[src/rtl/int_pkg.sv]
// Shared types for the interrupt scheduler: FSM state encoding and the
// EPC/level stack entry.
package int_pkg;

    localparam int unsigned NSrc = 3;
    localparam int unsigned PcW  = 32;
    localparam int unsigned LvlW = $clog2(NSrc + 1);

    typedef enum logic [1:0] {
        StIdle,
        StTake,
        StGuard
    } state_e;

    // Entry widths follow the package constants; the scheduler's default parameters match them.
    typedef struct packed {
        logic [PcW-1:0]  epc;
        logic [LvlW-1:0] level;
    } stk_entry_t;

endpackage

[src/rtl/int_prio_enc.sv]
// Masked priority encoder: highest pending source whose level (k+1) exceeds the
// current service level.
module int_prio_enc import int_pkg::*; #(
    parameter int unsigned N_SRC = NSrc,
    localparam int unsigned LVL_W = $clog2(N_SRC + 1),
    localparam int unsigned IDX_W = (N_SRC > 1) ? $clog2(N_SRC) : 1
) (
    input  logic [N_SRC-1:0] pend_i,
    input  logic [LVL_W-1:0] level_i,
    output logic             valid_o,
    output logic [IDX_W-1:0] idx_o
);

    always_comb begin
        valid_o = 1'b0;
        idx_o   = '0;
        // Ascending scan so the highest qualifying index is the one left standing.
        for (int k = 0; k < int'(N_SRC); k++) begin
            if (pend_i[k] && ((k + 1) > int'(level_i))) begin
                valid_o = 1'b1;
                idx_o   = IDX_W'(k);
            end
        end
    end

endmodule

[src/rtl/int_sched.sv]
// Nested priority interrupt scheduler: edge capture, entry/return flush pulses,
// and an EPC/level stack for redirect and return.
module int_sched import int_pkg::*; #(
    parameter int unsigned      N_SRC      = NSrc,
    parameter int unsigned      PC_W       = PcW,
    parameter logic [PC_W-1:0]  VEC_BASE   = 32'h0000_0100,
    parameter logic [PC_W-1:0]  VEC_STRIDE = 32'h0000_0040,
    parameter int unsigned      GUARD_CYC  = 4,
    localparam int unsigned     LVL_W      = $clog2(N_SRC + 1),
    localparam int unsigned     IDX_W      = (N_SRC > 1) ? $clog2(N_SRC) : 1,
    localparam int unsigned     CNT_W      = (GUARD_CYC > 1) ? $clog2(GUARD_CYC) : 1
) (
    input  logic             clk,
    input  logic             rst,
    input  logic [N_SRC-1:0] irq_i,
    input  logic             ie_i,
    input  logic [PC_W-1:0]  epc_i,
    input  logic             eret_req_i,
    output logic             interrupt_o,
    output logic             eret_o,
    output logic [PC_W-1:0]  vector_o,
    output logic [PC_W-1:0]  epc_o,
    output logic [LVL_W-1:0] level_o,
    output logic [N_SRC-1:0] pending_o,
    output logic             stk_err_o
);

    state_e             state_q, state_d;
    logic [N_SRC-1:0]   irq_q, irq_d;
    logic [N_SRC-1:0]   pend_q, pend_d;
    logic [LVL_W-1:0]   level_q, level_d;
    logic [LVL_W-1:0]   sp_q, sp_d;
    logic [CNT_W-1:0]   cnt_q, cnt_d;
    logic [IDX_W-1:0]   take_idx_q, take_idx_d;
    logic               eret_hold_q, eret_hold_d;
    logic               err_q, err_d;
    logic               intr_q, intr_d;
    logic               eret_q, eret_d;
    logic [PC_W-1:0]    vector_q, vector_d;
    logic [PC_W-1:0]    epc_q, epc_d;
    stk_entry_t         stk_q [N_SRC];
    stk_entry_t         stk_d [N_SRC];

    logic               cand_valid;
    logic [IDX_W-1:0]   cand_idx;
    logic [N_SRC-1:0]   pend_clr;
    logic [LVL_W-1:0]   top_idx;

    int_prio_enc #(
        .N_SRC (N_SRC)
    ) u_prio_enc (
        .pend_i  (pend_q),
        .level_i (level_q),
        .valid_o (cand_valid),
        .idx_o   (cand_idx)
    );

    assign top_idx = sp_q - 1'b1;

    always_comb begin
        state_d     = state_q;
        irq_d       = irq_i;
        level_d     = level_q;
        sp_d        = sp_q;
        cnt_d       = cnt_q;
        take_idx_d  = take_idx_q;
        eret_hold_d = eret_hold_q;
        err_d       = err_q;
        intr_d      = 1'b0;
        eret_d      = 1'b0;
        vector_d    = vector_q;
        epc_d       = epc_q;
        stk_d       = stk_q;
        pend_clr    = '0;

        case (state_q)
            StIdle: begin
                // Return takes priority over a new entry in the same cycle.
                if (eret_req_i || eret_hold_q) begin
                    eret_hold_d = 1'b0;
                    if (sp_q != '0) begin
                        eret_d  = 1'b1;
                        epc_d   = stk_q[top_idx].epc;
                        level_d = stk_q[top_idx].level;
                        sp_d    = top_idx;
                    end else begin
                        err_d = 1'b1;
                    end
                end else if (cand_valid && ie_i) begin
                    state_d    = StTake;
                    take_idx_d = cand_idx;
                    intr_d     = 1'b1;
                    vector_d   = VEC_BASE + (PC_W'(cand_idx) * VEC_STRIDE);
                end
            end
            StTake: begin
                stk_d[sp_q].epc   = epc_i;
                stk_d[sp_q].level = level_q;
                sp_d              = sp_q + 1'b1;
                level_d           = LVL_W'(take_idx_q) + 1'b1;
                pend_clr[take_idx_q] = 1'b1;
                cnt_d             = CNT_W'(GUARD_CYC - 1);
                state_d           = StGuard;
                if (eret_req_i) eret_hold_d = 1'b1;
            end
            StGuard: begin
                if (eret_req_i) eret_hold_d = 1'b1;
                if (cnt_q == '0) begin
                    state_d = StIdle;
                end else begin
                    cnt_d = cnt_q - 1'b1;
                end
            end
            default: state_d = StIdle;
        endcase

        // A fresh edge wins over the clear of a source being taken this cycle.
        pend_d = (pend_q & ~pend_clr) | (irq_i & ~irq_q);
    end

    always_ff @(posedge clk) begin
        if (rst) begin
            state_q     <= StIdle;
            irq_q       <= '0;
            pend_q      <= '0;
            level_q     <= '0;
            sp_q        <= '0;
            cnt_q       <= '0;
            take_idx_q  <= '0;
            eret_hold_q <= 1'b0;
            err_q       <= 1'b0;
            intr_q      <= 1'b0;
            eret_q      <= 1'b0;
            vector_q    <= '0;
            epc_q       <= '0;
            for (int i = 0; i < int'(N_SRC); i++) begin
                stk_q[i] <= '0;
            end
        end else begin
            state_q     <= state_d;
            irq_q       <= irq_d;
            pend_q      <= pend_d;
            level_q     <= level_d;
            sp_q        <= sp_d;
            cnt_q       <= cnt_d;
            take_idx_q  <= take_idx_d;
            eret_hold_q <= eret_hold_d;
            err_q       <= err_d;
            intr_q      <= intr_d;
            eret_q      <= eret_d;
            vector_q    <= vector_d;
            epc_q       <= epc_d;
            stk_q       <= stk_d;
        end
    end

    assign interrupt_o = intr_q;
    assign eret_o      = eret_q;
    assign vector_o    = vector_q;
    assign epc_o       = epc_q;
    assign level_o     = level_q;
    assign pending_o   = pend_q;
    assign stk_err_o   = err_q;

endmodule
[config.mk]
export PLATFORM = asap7
export DESIGN_NAME = int_sched
export DESIGN_NICKNAME = d
export VERILOG_FILES = /design/src/rtl/int_pkg.sv /design/src/rtl/int_prio_enc.sv /design/src/rtl/int_sched.sv
export SDC_FILE = /design/constraint.sdc
export NUM_CORES = 1
export LEC_CHECK = 0
export ABC_AREA = 1
export BUFFER_PORTS_ARGS = -buffer_cell BUFx4_ASAP7_75t_R
export CAP_MARGIN = 10
export CORE_UTILIZATION = 47
export CORNER = TC
export DETAILED_ROUTE_END_ITERATION = 6
export GPL_ROUTABILITY_DRIVEN = 0
export GPL_TIMING_DRIVEN = 0
export PLACE_DENSITY_LB_ADDON = 0.12
export SLEW_MARGIN = 20
export SYNTH_ARGS = -nofsm -noshare
export SYNTH_HDL_FRONTEND = slang
export SYNTH_SLANG_ARGS = --single-unit
export TNS_END_PERCENT = 1
[constraint.sdc]
# times in ps, capacitances in fF
create_clock -name clk -period 700 [get_ports clk]
set_clock_uncertainty 5 [all_clocks]
set_input_delay 35 -clock clk [delete_from_list [all_inputs] [get_ports clk]]
set_output_delay 35 -clock clk [all_outputs]
set_load 2 [all_outputs]
[asap7_excerpts/config.mk]
# From asap7/config.mk (excerpt)
# The design's config.mk overrides what is set with ?=.
export DONT_USE_CELLS          = *x1p*_ASAP7* *xp*_ASAP7*
export DONT_USE_CELLS          += SDF* ICG*
export MIN_ROUTING_LAYER       ?= M2
export MIN_CLK_ROUTING_LAYER   ?= M4
export MAX_ROUTING_LAYER       ?= M7
[asap7_excerpts/tech.lef]
# From asap7/lef/asap7_tech_1x_201209.lef (excerpt)
LAYER M2
  TYPE ROUTING ;
  DIRECTION HORIZONTAL ;
  WIDTH 0.018 ;
  PITCH 0.045 0.036 ;
END M2
LAYER M3
  TYPE ROUTING ;
  DIRECTION VERTICAL ;
  PITCH 0.036 ;
  WIDTH 0.018 ;
END M3
LAYER M4
  TYPE ROUTING ;
  DIRECTION HORIZONTAL ;
  PITCH 0.048 ;
  WIDTH 0.024 ;
END M4
LAYER M5
  TYPE ROUTING ;
  DIRECTION VERTICAL ;
  PITCH 0.048 ;
  WIDTH 0.024 ;
END M5
LAYER M6
  TYPE ROUTING ;
  DIRECTION HORIZONTAL ;
  PITCH 0.064 ;
  WIDTH 0.032 ;
END M6
LAYER M7
  TYPE ROUTING ;
  DIRECTION VERTICAL ;
  PITCH 0.064 ;
  WIDTH 0.032 ;
  TYPE ROUTING ;
  DIRECTION VERTICAL ;
END M7
# From asap7/lef/asap7sc7p5t_28_R_1x_220121a.lef (excerpt)
SITE asap7sc7p5t
  CLASS CORE ;
  SIZE 0.054 BY 0.270 ;
END asap7sc7p5t
[asap7_excerpts/setRC.tcl]
# From asap7/setRC.tcl (excerpt)
# kohm/um and fF/um, for estimates until the routed wires are extracted.
set_layer_rc -layer M2 -resistance 4.62311E-02 -capacitance 1.84542E-01
set_layer_rc -layer M3 -resistance 3.63251E-02 -capacitance 1.53955E-01
set_layer_rc -layer M4 -resistance 2.03083E-02 -capacitance 1.89434E-01
set_layer_rc -layer M5 -resistance 1.93005E-02 -capacitance 1.71593E-01
set_layer_rc -layer M6 -resistance 1.18619E-02 -capacitance 1.76146E-01
set_layer_rc -layer M7 -resistance 1.25311E-02 -capacitance 1.47030E-01
set_wire_rc -signal -resistance 3.23151E-02 -capacitance 1.73323E-01
set_wire_rc -clock -resistance 5.13971E-02 -capacitance 1.44549E-01
[asap7_excerpts/cells.lib]
/* Parts of the Liberty data used for synthesis and timing (excerpt, values as in the source).
   Cells: for some kinds of gate, the type with the most total area after synthesis of run 1. It
   also covers part of the worst setup path after synthesis of run 1. Some of that path's arcs have
   their delay table, in full. Further tables are examples, with their first few index points only.
   All files have the units and conditions of the first. Everything else is left out. */
/* asap7/lib/NLDM/asap7sc7p5t_AO_RVT_TT_nldm_211120.lib.gz */
library (asap7sc7p5t_AO_RVT_TT_nldm_211120) {
  delay_model : table_lookup;
  capacitive_load_unit (1,ff);
  leakage_power_unit : "1pW";
  time_unit : "1ps";
  voltage_unit : "1V";
  nom_temperature : 25;
  nom_voltage : 0.7;
  operating_conditions (PVT_0P7V_25C) {
    process : 1;
    temperature : 25;
    voltage : 0.7;
  }
  power_lut_template (power_template_7x7_x1) {
    variable_1 : input_transition_time;
    variable_2 : total_output_net_capacitance;
  }
  cell (AOI21x1_ASAP7_75t_R) {
    area : 0.11664;
    leakage_power () {
      value : 126.959;
    }
    pin (Y) {
      direction : output;
      function : "(!A1 * !B) + (!A2 * !B)";
      internal_power () {
        related_pin : "B";
        when : "(!A1 * !A2)";
        rise_power (power_template_7x7_x1) {
          index_1 ("5, 10");
          index_2 ("0.36, 0.72");
          values ( \
            "0.253657, 0.257604", \
            "0.247912, 0.252821" \
          );
        }
      }
    }
    pin (A1) {
      direction : input;
      capacitance : 1.11252;
      rise_capacitance : 1.09883;
      fall_capacitance : 1.11252;
    }
    pin (A2) {
      direction : input;
      capacitance : 0.963289;
      rise_capacitance : 0.963289;
      fall_capacitance : 0.962465;
    }
    pin (B) {
      direction : input;
      capacitance : 1.13437;
      rise_capacitance : 1.13437;
      fall_capacitance : 1.1324;
    }
  }
}
/* asap7/lib/NLDM/asap7sc7p5t_INVBUF_RVT_TT_nldm_220122.lib.gz */
library (asap7sc7p5t_INVBUF_RVT_TT_nldm_211120) {
  lu_table_template (delay_template_7x7_x1) {
    variable_1 : input_net_transition;
    variable_2 : total_output_net_capacitance;
  }
  cell (BUFx2_ASAP7_75t_R) {
    area : 0.0729;
    leakage_power () {
      value : 136.426;
    }
    pin (Y) {
      direction : output;
      function : "A";
    }
    pin (A) {
      direction : input;
      capacitance : 0.534279;
      rise_capacitance : 0.534279;
      fall_capacitance : 0.53423;
    }
  }
  cell (INVx1_ASAP7_75t_R) {
    area : 0.04374;
    leakage_power () {
      value : 51.1588;
    }
    pin (Y) {
      direction : output;
      function : "!A";
    }
    pin (A) {
      direction : input;
      capacitance : 0.619928;
      rise_capacitance : 0.619928;
      fall_capacitance : 0.619647;
    }
  }
  cell (INVx3_ASAP7_75t_R) {
    area : 0.0729;
    pin (Y) {
      direction : output;
      function : "!A";
      timing () {
        related_pin : "A";
        timing_sense : negative_unate;
        timing_type : combinational;
        cell_rise (delay_template_7x7_x1) {
          index_1 ("5, 10, 20, 40, 80, 160, 320");
          index_2 ("1.44, 2.88, 5.76, 11.52, 23.04, 46.08, 92.16");
          values ( \
            "5.67439, 7.67368, 11.4875, 19.1466, 34.3457, 64.7798, 125.608", \
            "7.34111, 9.49277, 13.3293, 20.9663, 36.239, 66.6244, 127.381", \
            "9.74644, 12.6132, 17.0909, 24.6852, 39.9343, 70.3694, 131.102", \
            "12.9711, 17.0825, 23.2044, 32.3012, 47.6313, 77.7937, 138.528", \
            "17.4145, 23.0968, 31.5099, 44.1466, 62.6598, 93.1157, 153.597", \
            "23.4806, 31.1677, 43.0006, 60.4669, 86.3194, 123.729, 184.515", \
            "31.9777, 42.3692, 58.5089, 82.7628, 118.345, 170.344, 244.917" \
          );
        }
      }
    }
    pin (A) {
      direction : input;
      capacitance : 1.76686;
      rise_capacitance : 1.76574;
      fall_capacitance : 1.76686;
    }
  }
}
/* asap7/lib/NLDM/asap7sc7p5t_OA_RVT_TT_nldm_211120.lib.gz */
library (asap7sc7p5t_OA_RVT_TT_nldm_211120) {
  cell (OA21x2_ASAP7_75t_R) {
    area : 0.10206;
    leakage_power () {
      value : 177.822;
    }
    pin (Y) {
      direction : output;
      function : "(A1 * B) + (A2 * B)";
    }
    pin (A1) {
      direction : input;
      capacitance : 0.554684;
      rise_capacitance : 0.547145;
      fall_capacitance : 0.554684;
    }
    pin (A2) {
      direction : input;
      capacitance : 0.584891;
      rise_capacitance : 0.583924;
      fall_capacitance : 0.584891;
    }
    pin (B) {
      direction : input;
      capacitance : 0.572654;
      rise_capacitance : 0.572654;
      fall_capacitance : 0.565111;
    }
  }
}
/* asap7/lib/NLDM/asap7sc7p5t_SEQ_RVT_TT_nldm_220123.lib */
library (asap7sc7p5t_SEQ_RVT_TT_nldm_220123) {
  lu_table_template (delay_template_7x7) {
    variable_1 : input_net_transition;
    variable_2 : total_output_net_capacitance;
  }
  power_lut_template (passive_power_template_7x1) {
    variable_1 : input_transition_time;
  }
  cell (DFFHQNx1_ASAP7_75t_R) {
    area : 0.2916;
    leakage_power () {
      value : 229.737;
    }
    pin (QN) {
      direction : output;
      function : "IQN";
      timing () {
        related_pin : "CLK";
        timing_sense : non_unate;
        timing_type : rising_edge;
        cell_fall (delay_template_7x7) {
          index_1 ("5, 10, 20, 40, 80, 160, 320");
          index_2 ("0.72, 1.44, 2.88, 5.76, 11.52, 23.04, 46.08");
          values ( \
            "45.3965, 50.6291, 58.9449, 71.3712, 92.0028, 130.155, 205.035", \
            "47.1353, 52.3665, 60.6831, 73.1098, 93.7363, 131.906, 206.78", \
            "50.4067, 55.6394, 63.9543, 76.3841, 97.0178, 135.181, 210.049", \
            "56.0443, 61.2689, 69.5821, 82.014, 102.663, 140.816, 215.688", \
            "63.7522, 69.0054, 77.3232, 89.7627, 110.403, 148.556, 223.446", \
            "74.2208, 79.4393, 87.7537, 100.194, 120.85, 159.017, 233.905", \
            "88.24, 93.4425, 101.744, 114.199, 134.848, 173.039, 247.907" \
          );
        }
      }
    }
    pin (CLK) {
      direction : input;
      capacitance : 0.474736;
      rise_capacitance : 0.474467;
      fall_capacitance : 0.474736;
      internal_power () {
        when : "(!D * !QN)";
        fall_power (passive_power_template_7x1) {
          index_1 ("5, 10");
          values ( \
            "0.573837, 0.570405" \
          );
        }
      }
    }
    pin (D) {
      direction : input;
      capacitance : 0.558822;
      rise_capacitance : 0.558822;
      fall_capacitance : 0.555706;
    }
    ff (IQN,IQNN) {
      clocked_on : "CLK";
      next_state : "!D";
    }
  }
}
# Yosys cells after proc, flatten, opt, wreduce, memory -nomap -nowiden
# Index checks and enable logic that the tools add are counted.
# Widths: inputs -> output; s select.
[word_totals]
ram_bits = 0
wordCells = 108
reg_bits = 186
latch_bits = 0
mem_bits_ro = 0
n_memories = 0
inputBits = 39
[classes]
n_reduce_logical = 23
muxes = 34
add_sub_neg = 5
shifts = 0
multipliers = 0
n_eq_ne = 9
n_lt_le_gt_ge = 8
bitwise = 10
div_mod_pow = 0
[ops]
columns = ["operator", "n"]
rows = [
  ["$bwmux 102", 2],
  ["$demux 34 s2", 2],
  ["$mux 34", 3],
  ["$bmux 34 s2", 1],
  ["$mux 2", 10],
  ["$reduce_and 3->1", 6],
  ["$ne 2x2->1 const B", 6],
  ["$pmux 2 s2", 3],
  ["$add 9x8->10 const A", 1],
  ["$mux 1", 9],
  ["$reduce_bool 2->1", 4],
  ["$and 3x3->3", 2],
  ["$ge 3x3->1 const B", 2],
  ["$logic_and 1x1->1", 6],
  ["$not 2->3", 2],
  ["$not 3->3", 2],
  ["$pmux 2 s3", 1],
  ["$reduce_or 3->1", 2],
  ["$add 2x1->2 const B", 2],
  ["$gt 2x2->1 const A", 2],
  ["$logic_not 2->1", 2],
  ["$sub 2x1->2 const B", 2],
  ["$lt 2x3->1 const B", 1],
  ["$lt 3x1->1 const B", 1],
  ["13 further kinds", 15],
]

# Logic depth before layout (Yosys ltp)
# Gate-level depths: netlist of run 1.
[logic_depth]
word_depth = 9
depth_mapped = 8
mapped_depth_nobuf = 7

# Modules after synthesis
# From an unflattened synthesis of run 1, not the netlist that was laid out.
[hier_totals]
hier_cells = 949
hier_area_um2 = 116.203
[by_module_without_submodules]
columns = ["mod", "seq_area_each_um2", "cells_per_inst", "instances", "area_per_inst_um2"]
rows = [
  ["int_sched", 45.198, 940, 1, 115.430],
  ["int_prio_enc", 0.000, 9, 1, 0.773],
]

# Least setup slack after synthesis of run 1
# OpenSTA, ideal clock, no wires.
[synth_path]
kind = "register -> register"
start = "reg state_q[1]"
end = "reg stk_q[61] (netlist name)"
path_stages_with_launch = 8
arrival_time_ps = 223.5
slack_ps = 454.0
required_time_ps = 677.5
path_cell_list = "DFFHQNx1 -> INVx3 -> NOR2x2 -> INVx4 -> NOR2x2 -> BUFx4f -> AOI21x1 -> OA21x2"
[synth_via]
elab_chain_cells = 1
[synth_rtl]
columns = ["element", "line", "source"]
rows = [
  ["start: declaration", "int_sched.sv:28", "state_e state_q, state_d;"],
  ["start signal: assignment", "int_sched.sv:123", "state_q <= StIdle;"],
  ["start signal: assignment", "int_sched.sv:140", "state_q <= state_d;"],
  ["$eq 2x1->1", "int_sched.sv:76", "case (state_q)"],
  ["end signal: assignment", "int_sched.sv:153", "stk_q <= stk_d;"],
  ["end: declaration", "int_sched.sv:41", "stk_entry_t stk_q [N_SRC];"],
]
# Every way passes these cells.
# A chain may end at the register's enable or synchronous reset.

# Worst setup path in the final report of run 1
[layout_path]
start = "reg state_q[1]"
end = "reg stk_q[45] (netlist name)"
# Same word-level chain as after synthesis.

# The excerpt's cells in the synthesized netlist of run 1
[synth_cells_by_type]
columns = ["cell_type", "n", "area_um2"]
rows = [
  ["DFFHQNx1", 155, 45.198],
  ["AOI21x1", 140, 16.330],
  ["OA21x2", 111, 11.329],
  ["INVx1", 188, 8.223],
  ["BUFx2", 65, 4.738],
  ["INVx3", 1, 0.073],
  ["types not in the excerpt (24)", 258, 26.157],
  ["total", 918, 112.047],
]

# Worst setup path after synthesis of run 1, arc by arc
# OpenSTA, ideal clock, no wires.
[synth_path_start]
kind = "register -> register"
launch_clk_at_ps = 0.0
[synth_path_arcs]
columns = ["cell_type", "arc", "edge_in_out", "in_slew_ps", "fanout", "load_cap_fF", "arc_delay_ps", "t_out_ps"]
rows = [
  ["DFFHQNx1", "CLK->QN", "rise->fall", 0.0, 4, 5.28, 67.6, 67.6],
  ["INVx3", "A->Y", "fall->rise", 50.1, 3, 4.17, 21.6, 89.2],
  ["NOR2x2", "B->Y", "rise->fall", 24.7, 6, 7.39, 24.2, 113.4],
  ["INVx4", "A->Y", "fall->rise", 42.1, 4, 4.88, 19.0, 132.4],
  ["NOR2x2", "B->Y", "rise->fall", 21.6, 6, 6.42, 21.6, 154.0],
  ["BUFx4f", "A->Y", "fall->fall", 30.5, 10, 9.62, 32.8, 186.8],
  ["AOI21x1", "A2->Y", "fall->rise", 21.1, 1, 0.57, 13.6, 200.4],
  ["OA21x2", "B->Y", "rise->rise", 20.6, 1, 0.56, 23.1, 223.5],
]
[synth_path_end]
arrival_time_ps = 223.5
required_time_ps = 677.5
slack_ps = 454.0

==> results of run 1 <==
==> registers in the layout (all words and copies together) (netlist names), 2 cells and up <==
register,count
stk_q,102
epc_o,32
irq_q,3
pending_o,3
cnt_q,2
level_o,2
sp_q,2
state_q,2
vector_o,2
==> per-layer routing <==
| layer | wire (um) | GRT usage | share of wire | up-vias |
|---|---|---|---|---|
| M7 | 0 | 0 | 0 | - |
| M6 | 0 | 0 | 0 | 0 |
| M5 | 69 | 0.02353 | 0.029 | 0 |
| M4 | 176 | 0.02960 | 0.075 | 85 |
| M3 | 1111 | 0.1895 | 0.47 | 365 |
| M2 | 985 | 0.2251 | 0.42 | 4094 |
| M1 | - | - | - | 3181 |
==> final timing paths <==
path                                 start           end  cells past startpoint
worst max-delay path            state_q[1]     stk_q[45]                      7
worst min-delay path             epc_i[28]     stk_q[64]                      4
worst max register to register  state_q[1]     stk_q[45]                      7
worst min register to register    irq_q[1]  pending_o[1]                      1
==> cells by family (layout without fill, tap and decap cells) <==
logic type / count (synthesis) / after routing / share of synthesized area
and+or+nand+nor: 143 / 143 / 0.1159
DFF: 155 / 155 / 0.4034
xor gates and xnor gates: 2 / 2 / 0.002863
other: 1 / 29 / 0.0003904
AOI/OAI and AO/OA: 333 / 333 / 0.3309
buffers and inverters: 284 / 431 / 0.1465
==> critical path, stage by stage, from the launching register on <==
cell,delay (ps)
DFFHQNx1,75
INVx3,23
NOR2x2,26
INVx4,21
NOR2x2,25
BUFx4f,35
AOI21x1,16
OA21x2,23
==> cells in the mapped netlist <==
library cell,n
XOR2x2,1
TIELOx1,1
OAI22x1,5
NOR2x1,21
BUFx6f,7
NAND2x1,44
INVx3,1
OAI21x1,63
BUFx12f,1
BUFx5,2
OA21x2,111
AND3x1,32
OR3x1,31
XNOR2x2,1
DFFHQNx1,155
BUFx3,13
AO32x1,1
AOI211x1,1
AND2x2,6
INVx1,188
AND4x1,1
INVx4,2
AND2x4,2
BUFx2,65
AO21x1,12
AOI21x1,140
NAND2x2,2
NOR2x2,4
BUFx4,2
BUFx4f,3
==> layout make-up <==
| class | count | area, sq um |
|---|---|---|
| buffer | 93 | 7.946 |
| clock buffer | 28 | 5.599 |
| clock inverter | 4 | 0.5686 |
| fill | 1311 | 99.25 |
| inverter | 191 | 8.471 |
| multi-input combinational | 478 | 50.39 |
| sequential | 155 | 45.20 |
| tap | 112 | 3.266 |
| tie | 29 | 1.268 |
| timing repair buffer | 115 | 10.75 |
==> power by group through the flow <==
stage | logic, mW | registers [mW] | clock network, mW
final | 0.0902 | 0.279 | 0.271
after global routing | 0.0948 | 0.279 | 0.280
after CTS | 0.0901 | 0.280 | 0.273
after detailed placement | 0.0869 | 0.288 | 0
after global placement | 0.0865 | 0.288 | 0
after floorplan | 0.0671 | 0.288 | 0
==> timing repair <==
action	4_1_cts	5_1_grt
endpoints found under the hold margin	52	5
gates resized for setup	0	0
setup endpoints to repair	0	0
hold buffers	32	2
==> placed cells by master (no fill, tap or decap), types with 31 or more instances in the layout <==
cell / netlist / layout
INVx1: 188 / 188
DFFHQNx1: 155 / 155
AOI21x1: 140 / 140
OA21x2: 111 / 111
BUFx2: 65 / 100
BUFx4: 2 / 84
OAI21x1: 63 / 63
NAND2x1: 44 / 44
AND3x1: 32 / 32
OR3x1: 31 / 31
==> impl_metrics.json, run 1 <==
{
  "status": "completed",
  "fin_crit_sh": 0.3868,
  "fin_nets": 1119,
  "syn_area_per_cell_sq_um": 0.1221,
  "worstMarginPinSlew_ps": 78.34,
  "fmax_mhz": 3693,
  "hpwl_mm": 1.662,
  "grt_pass1_wl_mm": 3.688,
  "r2r_setup_slack_ps": 429,
  "dpl-instance-area_sq_um": 124.8,
  "p_seq_frac": 0.436,
  "ioPinCount": 111,
  "worst-setup-path-type": "register to register",
  "leakage_nw": 132.5,
  "detail-route-antenna-nets": 0,
  "rows": 56,
  "root_buffer": "BUFx4",
  "pwr-share-clk": 0.423,
  "fin_crit_ps": 270.8,
  "setup_tns_ps": 0,
  "endpoint_kind": "register",
  "start_util": 0.4815,
  "combPwrFrac": 0.141,
  "dr.first_iter.drc_count": 77,
  "finalMaxSlewViolations": 0,
  "die_area_sq_um": 304.2,
  "clk_latency_ps": 84,
  "clkTransAtPathRegs_ps": 17,
  "synth-warning-count": 1,
  "coreArea_sq_um": 232.7,
  "power_switching_mw": 0.1630,
  "maxCapViolations": 0,
  "setup_ws_ps": 429.2,
  "layoutNonFillerInstCount": 1205,
  "synth_top_area_share": 0.4034,
  "power_mw": 0.6403,
  "cts_num_sinks": 155,
  "ys_seq_area_frac": 0.4034,
  "synthesis.area_sq_um": 112.0,
  "grt_setup_unrepaired": "no",
  "synth_cell_types": 30,
  "hold_class": "primary input to register",
  "synth_cells": 918,
  "ys_ff_latch": 155,
  "cts_setup_buffers": 0,
  "final_layout_size_suffix_gt1_frac": 0.3385,
  "diodes": 0,
  "post-route-cell-area_sq_um": 133.5,
  "grt_max_degree": 17,
  "place_inst": 1139,
  "cp.required_ps": 765,
  "whs_ps": 1.560,
  "setup-violations-final": 0,
  "cts_buffers": 17,
  "p_int_mw": 0.4771,
  "cts_htree_levels": 4,
  "worstPathArrival_ps": 336,
  "relSlewSlack": 0.7552,
  "synth_area_leader_cell": "DFFHQNx1",
  "clock_path_buffers": 2,
  "dr_total_vias": 7725,
  "area_delta_synth_final_pct": 19.10,
  "cts_tree": "built",
  "wl_per_cell_um": 1.944,
  "via_per_inst": 6.411,
  "crit_path_start_kind": "register",
  "p_per_area_nw_per_um2": 4798,
  "overflow": 0,
  "crit_fanout": 10,
  "synthTopCellsByArea": "DFFHQNx1 40%, AOI21x1 15%, OA21x2 10%",
  "utilization": 0.5735,
  "route.detailed.drc": 0,
  "drtPass1Iterations": 3,
  "finalWirelength_mm": 2.343,
  "die_w_um": 17.44,
  "ir_drop_uv": 2121,
  "io_buffer_count": 81,
  "dp_slack_ps": 428.6,
  "grt_pass1_vias": 7275,
  "grt_usage": 0.09580,
  "hold_viol_final": 0,
  "p_sw_frac": 0.2546,
  "dieHeight_um": 17.44
}
No activity file was read; power rests on OpenSTA's default activity.
==> inputs of run 2 (changes only) <==
- clock period: 700 -> 260 ps (I/O delays scaled with it)
==> run 2 against run 1 <==
Register-to-register slack got worse by 420 ps. Sequential share of layout area decreased by 1.0 points. Clock power grew to 2.7 times the previous value. Design area grew 3.2%. Worst hold slack improved by 2.2 ps.
==> impl_metrics.json, run 2 (same netlist as run 1, synthesis figures left out) <==
{
  "status": "completed",
  "coreArea_sq_um": 232.7,
  "rows": 56,
  "grt_setup_unrepaired": "yes",
  "fin_nets": 1172,
  "dr_total_vias": 7955,
  "cp_top_family": "buffers and inverters",
  "r2r-start": "state_q[1]",
  "die_area_sq_um": 304.2,
  "p_per_area_nw_per_um2": 12630,
  "leakage_nw": 138.1,
  "cp-startpoint": "state_q[1]",
  "hold_viol_final": 0,
  "cp_cell_sequence": "INVx3 -> NOR2x2 -> INVx4 -> NOR2x2 -> BUFx12f -> BUFx12f -> OA21x2",
  "clock_path_buffers": 2,
  "route.detailed.drc": 0,
  "diodes": 0,
  "drtPass1Iterations": 4,
  "die_w_um": 17.44,
  "grt_pass1_vias": 7517,
  "io_buffer_count": 81,
  "post-route-cell-area_sq_um": 137.8,
  "dr.first_iter.drc_count": 72,
  "fin_crit_sh": 0.9697,
  "grt_pass1_wl_mm": 3.767,
  "cts_buffers": 17,
  "cp.required_ps": 333,
  "min-delay-start": "irq_i[1]",
  "ir_drop_uv": 5815,
  "final_common_cell": "INVx1",
  "hold_class": "primary input to register",
  "slowest_stage": "DFFHQNx2",
  "overflow": 0,
  "worst-setup-path-type": "register to register",
  "crit_path_start_kind": "register",
  "maxCapViolations": 0,
  "whs_ps": 3.773,
  "detail-route-antenna-nets": 0,
  "fin_crit_ps": 252.1,
  "ioPinCount": 111,
  "largest_reg_flops": 102,
  "final_layout_size_suffix_gt1_frac": 0.3717,
  "finalWirelength_mm": 2.382,
  "crit_buf_inv": 4,
  "clk_latency_ps": 84,
  "root_buffer": "BUFx4",
  "cts_htree_levels": 4,
  "cts_num_sinks": 155,
  "relSlewSlack": 0.7495,
  "grt_usage": 0.09751,
  "finalMaxSlewViolations": 0,
  "cts_tree": "built",
  "crit_fanout": 10,
  "setup-violations-final": 0,
  "hpwl_mm": 1.662,
  "clkTransAtPathRegs_ps": 16,
  "worstMarginPinSlew_ps": 80.15,
  "mostFrequentLayoutCells": "187 x INVx1, 153 x DFFHQNx1, 146 x BUFx2, 140 x AOI21x1, 111 x OA21x2",
  "endpoint_kind": "register",
  "start_util": 0.4815,
  "utilization": 0.5921,
  "fmax_mhz": 3966,
  "wl_per_cell_um": 1.893,
  "via_per_inst": 6.324,
  "grt_max_degree": 17,
  "worstPathArrival_ps": 325,
  "dpl-instance-area_sq_um": 124.8,
  "dieHeight_um": 17.44,
  "area_delta_synth_final_pct": 22.97,
  "critPathMaxStageDelay_ps": 73,
  "largest-register": "stk_q"
}
[run 2: area by class of cell]
cell class | count | area (sq um)
flip-flops and latches | 155 | 45.23
clock inverters | 4 | 0.5686
multi-input cells | 478 | 50.39
tie cells | 29 | 1.268
plain buffers | 93 | 8.296
repair buffers | 168 | 14.68
well taps | 112 | 3.266
fillers | 1289 | 94.92
inverters | 191 | 8.486
clock buffers | 28 | 5.599
[run 2: timing repair]
action,in CTS,in global routing
setup buffers,1,4
gates resized for setup,3,7
pin swaps,0,2
endpoints found under the hold margin,113,1
endpoints found under the setup margin,98,77
hold buffers,81,1
[run 2: worst reg2reg max path, delay by kind of cell, from the launching register on]
| family | cells | stage delay [ps] |
|---|---|---|
| simple gates | 2 | 46 |
| flops | 1 | 73 |
| compound gates | 1 | 28 |
| buf+inv | 4 | 94 |
[run 2: report_power, final]
| group | internal [mW] | switching [mW] | leakage (nW) |
|---|---|---|---|
| registers | 0.740 | 0.0119 | 34.2 |
| logic | 0.108 | 0.151 | 95.2 |
| clock network | 0.448 | 0.281 | 8.73 |
[run 2: path summary, 6_finish.rpt]
kind,cells after the start,endpoint,slack [ps]
worst max-delay path,7,stk_q[62],8
worst min-delay path,5,irq_q[1],4
worst max register to register,7,stk_q[62],8
worst min register to register,1,pending_o[1],47
[run 2: per-stage QoR]
| step | worst slack (ps) | TNS [ps] | total power [mW] | instances |
|---|---|---|---|---|
| after detailed placement | -11.36 | -416.7 | 1.009 | 1139 |
| after floorplan | 13.98 | 0 | 0.9547 | 946 |
| after global placement | -9.888 | -324.9 | 1.008 | 1139 |
| after CTS | -1.854 | -13.59 | 1.742 | 1253 |
| after global routing | -0.1145 | -0.1145 | 1.778 | 1258 |
| final | 7.868 | 0 | 1.740 | 1258 |
[run 2: per-layer routing]
metal | vias to the layer above | GRT usage | wire length [um]
M2 | 4216 | 0.2268 | 974
M7 | - | 0 | 0
M4 | 88 | 0.02960 | 190
M3 | 364 | 0.1957 | 1150
M6 | 0 | 0 | 0
M1 | 3287 | - | -
M5 | 0 | 0.02327 | 66
==> inputs of run 3 (changes only) <==
- CAP_MARGIN: 10 -> 15
- CORE_UTILIZATION: 47 -> 35
==> run 3 against run 2 <==
First-iteration DRC count is 9.7% higher. Global-route usage decreased by 1.6 points. Final cell count grew 1.4%. Maximum frequency decreased by 2.6%. Clock-buffer cell count shrank 7. Critical path depth unchanged. Non-clock buffer count did not move. Register-to-register slack worse by 7 ps. Combinational power about the same. Die area increased by 30%. Wire length up 8.0%. Design area is 0.21% lower. Critical endpoint is now stk_q[66]. Highest routed layer unchanged.
==> impl_metrics.json, run 3 (same netlist as run 1, synthesis figures left out) <==
{
  "status": "completed",
  "crit_fanout": 10,
  "dr_wl_m3_mm": 1.199,
  "combPwrFrac": 0.157,
  "final_common_cell": "INVx1",
  "endpoint_kind": "register",
  "maxUsedRoutingLayer": "M5",
  "rows": 65,
  "ir_drop_uv": 4583,
  "fillers": 1648,
  "setup_tns_ps": 0,
  "wl_per_cell_um": 2.016,
  "largest_reg_flops": 102,
  "power_switching_mw": 0.4665,
  "start_util": 0.3583,
  "clk_latency_ps": 85,
  "finalMaxSlewViolations": 0,
  "worstPathArrival_ps": 324,
  "grt_pass1_vias": 7528,
  "io_buffer_count": 81,
  "wl_m2_mm": 1.162,
  "dr.first_iter.drc_count": 79,
  "clock_path_buffers": 2,
  "leakage_nw": 136.7,
  "hold_class": "primary input to register",
  "dieHeight_um": 19.89,
  "relSlewSlack": 0.7400,
  "fin_nets": 1172,
  "worstMarginPinSlew_ps": 83.19,
  "hold_viol_final": 0,
  "crit_path_start_kind": "register",
  "clkTransAtPathRegs_ps": 17,
  "fin_crit_ps": 258.8,
  "route.detailed.drc": 0,
  "cts_buffers": 17,
  "mostFrequentLayoutCells": "187 x INVx1, 153 x DFFHQNx1, 149 x BUFx2, 140 x AOI21x1, 111 x OA21x2",
  "area_delta_synth_final_pct": 22.71,
  "cp.required_ps": 325,
  "maxCapViolations": 0,
  "coreArea_sq_um": 312.7,
  "die_area_sq_um": 395.7,
  "critPathMaxStageDelay_ps": 72,
  "cts_htree_levels": 4,
  "slowest_stage": "DFFHQNx2",
  "pwr-share-clk": 0.390,
  "via_per_inst": 6.150,
  "cts_tree": "built",
  "fmax_mhz": 3864,
  "grt_max_degree": 17,
  "cp_cell_sequence": "BUFx6f -> NOR2x2 -> INVx4 -> NOR2x2 -> BUFx12f -> BUFx12f -> OA21x2",
  "p_sw_frac": 0.2819,
  "hpwl_mm": 1.800,
  "diodes": 0,
  "largest-register": "stk_q",
  "dr_total_vias": 7848,
  "drtPass1Iterations": 4,
  "grt_usage": 0.08151,
  "finalWirelength_mm": 2.573,
  "overflow": 0,
  "detail-route-antenna-nets": 0,
  "power_mw": 1.655,
  "p_per_area_nw_per_um2": 12040,
  "p_seq_frac": 0.453,
  "ioPinCount": 111,
  "utilization": 0.4396,
  "fin_crit_sh": 0.9954,
  "final_layout_size_suffix_gt1_frac": 0.3717,
  "die_w_um": 19.89,
  "worst-setup-path-type": "register to register",
  "cts_num_sinks": 155,
  "register_area_sq_um": 45.23,
  "grt_pass1_wl_mm": 3.953,
  "setup-violations-final": 0,
  "p_int_mw": 1.188,
  "multi_input_area_sq_um": 50.39,
  "wl_m4_um": 137,
  "root_buffer": "BUFx4",
  "grt_setup_unrepaired": "yes"
}
run 3: cell type report:
class                           instances  share of cell area
Buffer                                 93             0.06055
Clock inverter                         11            0.009120
Multi-Input combinational cell        478              0.3665
Tap cell                              130             0.02757
Inverter                              191             0.06172
Timing Repair Buffer                  168              0.1071
Tie cell                               29            0.009226
Sequential cell                       155              0.3290
Clock buffer                           21             0.02927
run 3: power by group through the flow:
| stage | combinational (mW) | clock (mW) | sequential [mW] |
|---|---|---|---|
| after floorplan | 0.181 | 0 | 0.774 |
| after global placement | 0.236 | 0 | 0.775 |
| after detailed placement | 0.237 | 0 | 0.776 |
| after CTS | 0.259 | 0.654 | 0.751 |
| after global routing | 0.275 | 0.673 | 0.750 |
| final | 0.260 | 0.645 | 0.750 |
run 3: worst max-delay path: cells and delay by family, from the launching register on:
kind | cells | cell delay (ps)
flip-flops | 1 | 71
buffers and inverters | 4 | 91
AND/OR/NAND/NOR | 2 | 46
AO/OA/AOI/OAI | 1 | 22
run 3: repair_timing:
item | 4_1_cts | 5_1_grt
setup buffers | 0 | 4
setup endpoints to repair | 98 | 94
hold endpoints to repair | 113 | 0
hold buffers | 83 | 0
pin swaps | 4 | 6
resized for setup | 8 | 3
run 3: final timing paths:
check,from,to,slack (ps),cells past startpoint
max,state_q[0],stk_q[66],1,7
min,eret_req_i,state_q[0],5,6
max reg2reg,state_q[0],stk_q[66],1,7
min reg2reg,irq_q[1],pending_o[1],48,1
run 3: layer usage:
metal	GRT usage	vias up
M7	0	-
M6	0	0
M5	0.01861	0
M4	0.02152	75
M3	0.1596	248
M2	0.1968	4238
M1	-	3287
run 3: per-stage QoR:
step                cell area, sq um  setup slack (ps)  instances  hold WS, ps
CTS                            136.9            -1.884       1272        1.463
detailed placement             125.3            -16.07       1157        40.68
global route                   137.5            -8.000       1276        3.133
global placement               125.3            -14.58       1157        40.44
floorplan                      113.3             13.98        946        15.04
finish                         137.5             1.204       1276        4.667
